### src/rtl/mem_port_arbiter.sv
// mem_port_arbiter: round-robin CPU/debug arbiter for the shared memory port with ready timeout.
module mem_port_arbiter #(
    parameter int AW      = 32,
    parameter int DW      = 32,
    parameter int TIMEOUT = 15
) (
    input  logic          clk,
    input  logic          rst,
    input  logic          cpu_req,
    input  logic          cpu_we,
    input  logic [AW-1:0] cpu_addr,
    input  logic [DW-1:0] cpu_wdata,
    output logic          cpu_ack,
    input  logic          dbg_req,
    input  logic          dbg_we,
    input  logic [AW-1:0] dbg_addr,
    input  logic [DW-1:0] dbg_wdata,
    output logic          dbg_ack,
    output logic [DW-1:0] rdata,
    output logic          err,
    output logic          mem_read,
    output logic          mem_write,
    output logic [AW-1:0] mem_addr,
    output logic [DW-1:0] mem_wdata,
    input  logic [DW-1:0] mem_rdata,
    input  logic          mem_ready,
    output logic          busy,
    output logic          owner
);
    typedef enum logic [1:0] {IDLE, ACCESS, DONE} state_t;
    state_t        r_state, w_next;
    logic          r_last_owner, r_owner, r_we, r_err;
    logic [AW-1:0] r_addr;
    logic [DW-1:0] r_wdata, r_rdata;
    logic [7:0]    r_cnt;
    logic          w_grant, w_pick_dbg, w_timeout;
    assign w_grant    = cpu_req | dbg_req;
    // on a tie the requester that did not win last time gets the port
    assign w_pick_dbg = dbg_req & (~cpu_req | ~r_last_owner);
    assign w_timeout  = r_cnt == 8'(TIMEOUT - 1);
    always_ff @(posedge clk or posedge rst)
        if (rst) r_state <= IDLE;
        else     r_state <= w_next;
    always_comb begin
        w_next = r_state;
        unique case (r_state)
            IDLE:    w_next = w_grant ? ACCESS : IDLE;
            ACCESS:  w_next = (mem_ready || w_timeout) ? DONE : ACCESS;
            default: w_next = IDLE;
        endcase
    end
    always_ff @(posedge clk or posedge rst)
        if (rst) begin
            r_last_owner <= 1'b1;
            r_owner      <= 1'b0;
            r_we         <= 1'b0;
            r_err        <= 1'b0;
            r_addr       <= '0;
            r_wdata      <= '0;
            r_rdata      <= '0;
            r_cnt        <= '0;
        end else if (r_state == IDLE && w_grant) begin
            r_owner      <= w_pick_dbg;
            r_last_owner <= w_pick_dbg;
            r_we         <= w_pick_dbg ? dbg_we : cpu_we;
            r_addr       <= w_pick_dbg ? dbg_addr : cpu_addr;
            r_wdata      <= w_pick_dbg ? dbg_wdata : cpu_wdata;
            r_cnt        <= '0;
        end else if (r_state == ACCESS) begin
            r_cnt <= r_cnt + 8'd1;
            if (mem_ready) begin
                r_err <= 1'b0;
                if (!r_we) r_rdata <= mem_rdata;
            end else if (w_timeout) r_err <= 1'b1;
        end
    assign busy      = r_state != IDLE;
    assign mem_read  = r_state == ACCESS && !r_we;
    assign mem_write = r_state == ACCESS && r_we;
    assign mem_addr  = r_addr;
    assign mem_wdata = r_wdata;
    assign cpu_ack   = r_state == DONE && !r_owner;
    assign dbg_ack   = r_state == DONE && r_owner;
    assign err       = r_state == DONE && r_err;
    assign rdata     = r_rdata;
    assign owner     = r_owner;
endmodule

### config.mk
export PLATFORM = asap7
export DESIGN_NAME = mem_port_arbiter
export DESIGN_NICKNAME = d
export VERILOG_FILES = /design/src/rtl/mem_port_arbiter.sv
export SDC_FILE = /design/constraint.sdc
export NUM_CORES = 1
export LEC_CHECK = 0
export BUFFER_PORTS_ARGS = -buffer_cell BUFx4_ASAP7_75t_R
export CORE_MARGIN = 1
export CORE_UTILIZATION = 55
export CORNER = TC
export DETAILED_ROUTE_END_ITERATION = 10
export HOLD_SLACK_MARGIN = 6.0
export PLACE_DENSITY = 0.88
export SKIP_CTS_REPAIR_TIMING = 1
export SYNTH_ARGS = -nofsm -noshare
export SYNTH_HDL_FRONTEND = slang
export SYNTH_SLANG_ARGS = --single-unit
### constraint.sdc
# times in ps, capacitances in fF
create_clock -name clk -period 915 [get_ports clk]
set_input_delay 137.25 -clock clk [delete_from_list [all_inputs] [get_ports clk]]
set_output_delay 137.25 -clock clk [all_outputs]
set_load 3 [all_outputs]
==> flow_metrics.env <==
export IMPL_maximum_number_of_pins_on_one_net_before_global_route_repair=72
export IMPL_floorplan_core_area_sq_um=156
export IMPL_cts_max_level=3
export IMPL_finalCoreUtilization_pct=77.2
export IMPL_cp_data_arrival_time_ps=533
export IMPL_final_layout_size_suffix_gt1_share_pct=53.7
export IMPL_hpwl_um=1600
export IMPL_clock_root_buffer_master="BUFx4_ASAP7_75t_R"
export IMPL_crit_path_start_kind="input port"
export IMPL_final_common_cell="BUFx4_ASAP7_75t_R"
export IMPL_ir_worst_vdd_mv=2.02
export IMPL_post_synth_num_cell_types=27
export IMPL_total_gr_overflow=0
export IMPL_finalMaxSlewViolations=0
export IMPL_synthDominantCellAreaShare_pct=47.9
export IMPL_grt_pass1_vias=6660
export IMPL_io_buffer_count=269
export IMPL_clkTransAtPathRegs_ps=30
export IMPL_insertion_delay_ps=67
export IMPL_vias=7195
export IMPL_static_leakage_power_nw=92.7
export IMPL_die_area_sq_um=212
export IMPL_finish_net_count=1153
export IMPL_synth_largest_area_cell="DFFASRHQNx1_ASAP7_75t_R"
export IMPL_status="finished clean"
export IMPL_die_width_um=14.6
export IMPL_power_density_nw_per_um2=7080
export IMPL_clock_skew_ps=5.23
export IMPL_place_gp_congestion=0.582
export IMPL_critical_path_peak_fanout=67
export IMPL_power_uw=850
export IMPL_wl_per_cell_um=2.02
export IMPL_drv_max_cap_violation_count=0
export IMPL_final_period_utilization_pct=53.1
export IMPL_tns_ps=0
export IMPL_cts_sinks=110
export IMPL_initial_core_util_pct=55.9
export IMPL_netlist_area_sq_um=87.0
export IMPL_required_ps=962
export IMPL_detailedRoute_firstPassIterationCount=4
export IMPL_yosysWarnings=1
export IMPL_detail_route_iter0_violations=208
export IMPL_cts_inserted_buffers=9
export IMPL_cts_tree="built"
export IMPL_die_height_um=14.6
export IMPL_synth_area_top_cells="DFFASRHQNx1_ASAP7_75t_R, OA21x2_ASAP7_75t_R, OA211x2_ASAP7_75t_R"
export IMPL_final_cell_mix="BUFx4_ASAP7_75t_R, DFFASRHQNx1_ASAP7_75t_R, TIEHIx1_ASAP7_75t_R"
export IMPL_rsz0062_at_grt="false"
export IMPL_timing_worst_slew_pin_value_ps=267
export IMPL_floorplan_io_pins=270
export IMPL_number_of_register_bits_inferred_by_synthesis=110
export IMPL_timing_hold_worst_class="reg -> reg"
export IMPL_detail_route_drc_violations=0
export IMPL_antenna_diode_count=0
export IMPL_hold_worst_slack_ps=60.2
export IMPL_avgViaCountPerCell=6.64
export IMPL_syn_inst=644
export IMPL_synth_yosys_seq_area_share_pct=47.9
export IMPL_post_route_min_period_ps=486
export IMPL_syn_to_final_growth_pct=38.0
export IMPL_max_slew_margin_pct=16.6
export IMPL_report_final_hold_viol_count=0
export IMPL_antenna_left=0
export IMPL_cts_max_path_buffers=2
export IMPL_sum_of_routed_wire_length_over_all_layers_um=2190
export IMPL_max_freq_ghz=2.06
export IMPL_worst_path_class_setup="in -> reg"
export IMPL_timing_critical_path_to_type="flop"
export IMPL_synthesis_area_per_instance_sq_um=0.135
export IMPL_placement_rows=46
export IMPL_groute_usage_overall_pct=12.6
export IMPL_wire_length_of_the_first_global_routing_pass_um=3430
export IMPL_setup_viol_count_final=0
routing by layer:
layer | routed length, um | up-vias | GRT usage, %
M3 | 926 | 652 | 22.1
M6 | 0 | 0 | 0
M5 | 109 | 0 | 4.01
M1 | - | 2687 | -
M2 | 729 | 3733 | 29.4
M7 | 0 | - | 0
M4 | 419 | 123 | 7.50
power by group:
part           switching, mW  internal [mW]
Sequential            0.0340          0.243
Clock                 0.0453         0.0328
Combinational          0.226          0.269
registers in the layout, indices dropped and copies added, names as in the netlist:
register,flops
r_last_owner,1
r_state,2
owner,1
mem_addr,32
rdata,32
r_cnt,8
r_err,1
r_we,1
mem_wdata,32
worst max-delay path, cell delays in order:
cell	delay, ps
BUFx4_ASAP7_75t_R	21
INVx2_ASAP7_75t_R	62
OAI21x1_ASAP7_75t_R	115
BUFx3_ASAP7_75t_R	82
AO21x1_ASAP7_75t_R	36
OA21x2_ASAP7_75t_R	21
cell type report:
cell class / instances / area (sq um)
clock buffers: 14 / 1.62
clock inverters: 2 / 0.160
fillers: 794 / 35.5
inverters: 111 / 4.90
multi-input cells: 371 / 36.4
flip-flops and latches: 110 / 41.7
well taps: 92 / 2.68
tie cells: 110 / 4.81
repair buffers: 273 / 27.8
synth_stat cells:
cell type	instances
OR4x1_ASAP7_75t_R	2
DFFASRHQNx1_ASAP7_75t_R	110
OR2x2_ASAP7_75t_R	66
NOR2x1_ASAP7_75t_R	3
OAI21x1_ASAP7_75t_R	3
AOI21x1_ASAP7_75t_R	1
OA211x2_ASAP7_75t_R	67
AND5x1_ASAP7_75t_R	1
OR4x2_ASAP7_75t_R	1
AO21x1_ASAP7_75t_R	70
XOR2x2_ASAP7_75t_R	1
OR5x1_ASAP7_75t_R	1
AND2x2_ASAP7_75t_R	4
AO21x2_ASAP7_75t_R	1
BUFx4f_ASAP7_75t_R	4
OA21x2_ASAP7_75t_R	99
BUFx3_ASAP7_75t_R	2
INVx1_ASAP7_75t_R	111
OR3x1_ASAP7_75t_R	2
AO32x1_ASAP7_75t_R	2
TIEHIx1_ASAP7_75t_R	1
BUFx2_ASAP7_75t_R	44
BUFx6f_ASAP7_75t_R	1
NAND2x2_ASAP7_75t_R	1
OAI22x1_ASAP7_75t_R	2
NAND2x1_ASAP7_75t_R	35
AND3x1_ASAP7_75t_R	9
kinds of logic after synthesis:
family / after synthesis / share of synthesized area (%)
compound gates: 245 / 28.9
xor+xnor: 1 / 0.184
buf+inv: 162 / 10.2
flops: 110 / 47.9
other cells: 1 / 0.0503
simple gates: 125 / 12.8
stage by stage:
step	setup WS [ps]	area (sq um)	instances
final	429	120	1083
after global routing	446	120	1083
after CTS	468	120	1083
after detailed placement	393	118	1067
after global placement	395	118	1067
after floorplan	359	91.8	753
path summary, 6_finish.rpt:
check | cells past startpoint | endpoint | start | slack (ps)
setup / recovery | 6 | mem_wdata[19]$_DFFE_PP0P_ | cpu_req | 429
hold / removal | 1 | owner$_DFFE_PP0P_ | owner$_DFFE_PP0P_ | 60
setup reg to reg | 5 | rdata[5]$_DFFE_PP0P_ | r_state[1]$_DFF_PP0_ | 541
hold reg to reg | 1 | owner$_DFFE_PP0P_ | owner$_DFFE_PP0P_ | 60
max in group asynchronous | 3 | r_last_owner$_DFFE_PP1P_ | rst | 622
min in group asynchronous | 2 | rdata[22]$_DFFE_PP0P_ | rst | 115
(Power assumes the default switching activity.)
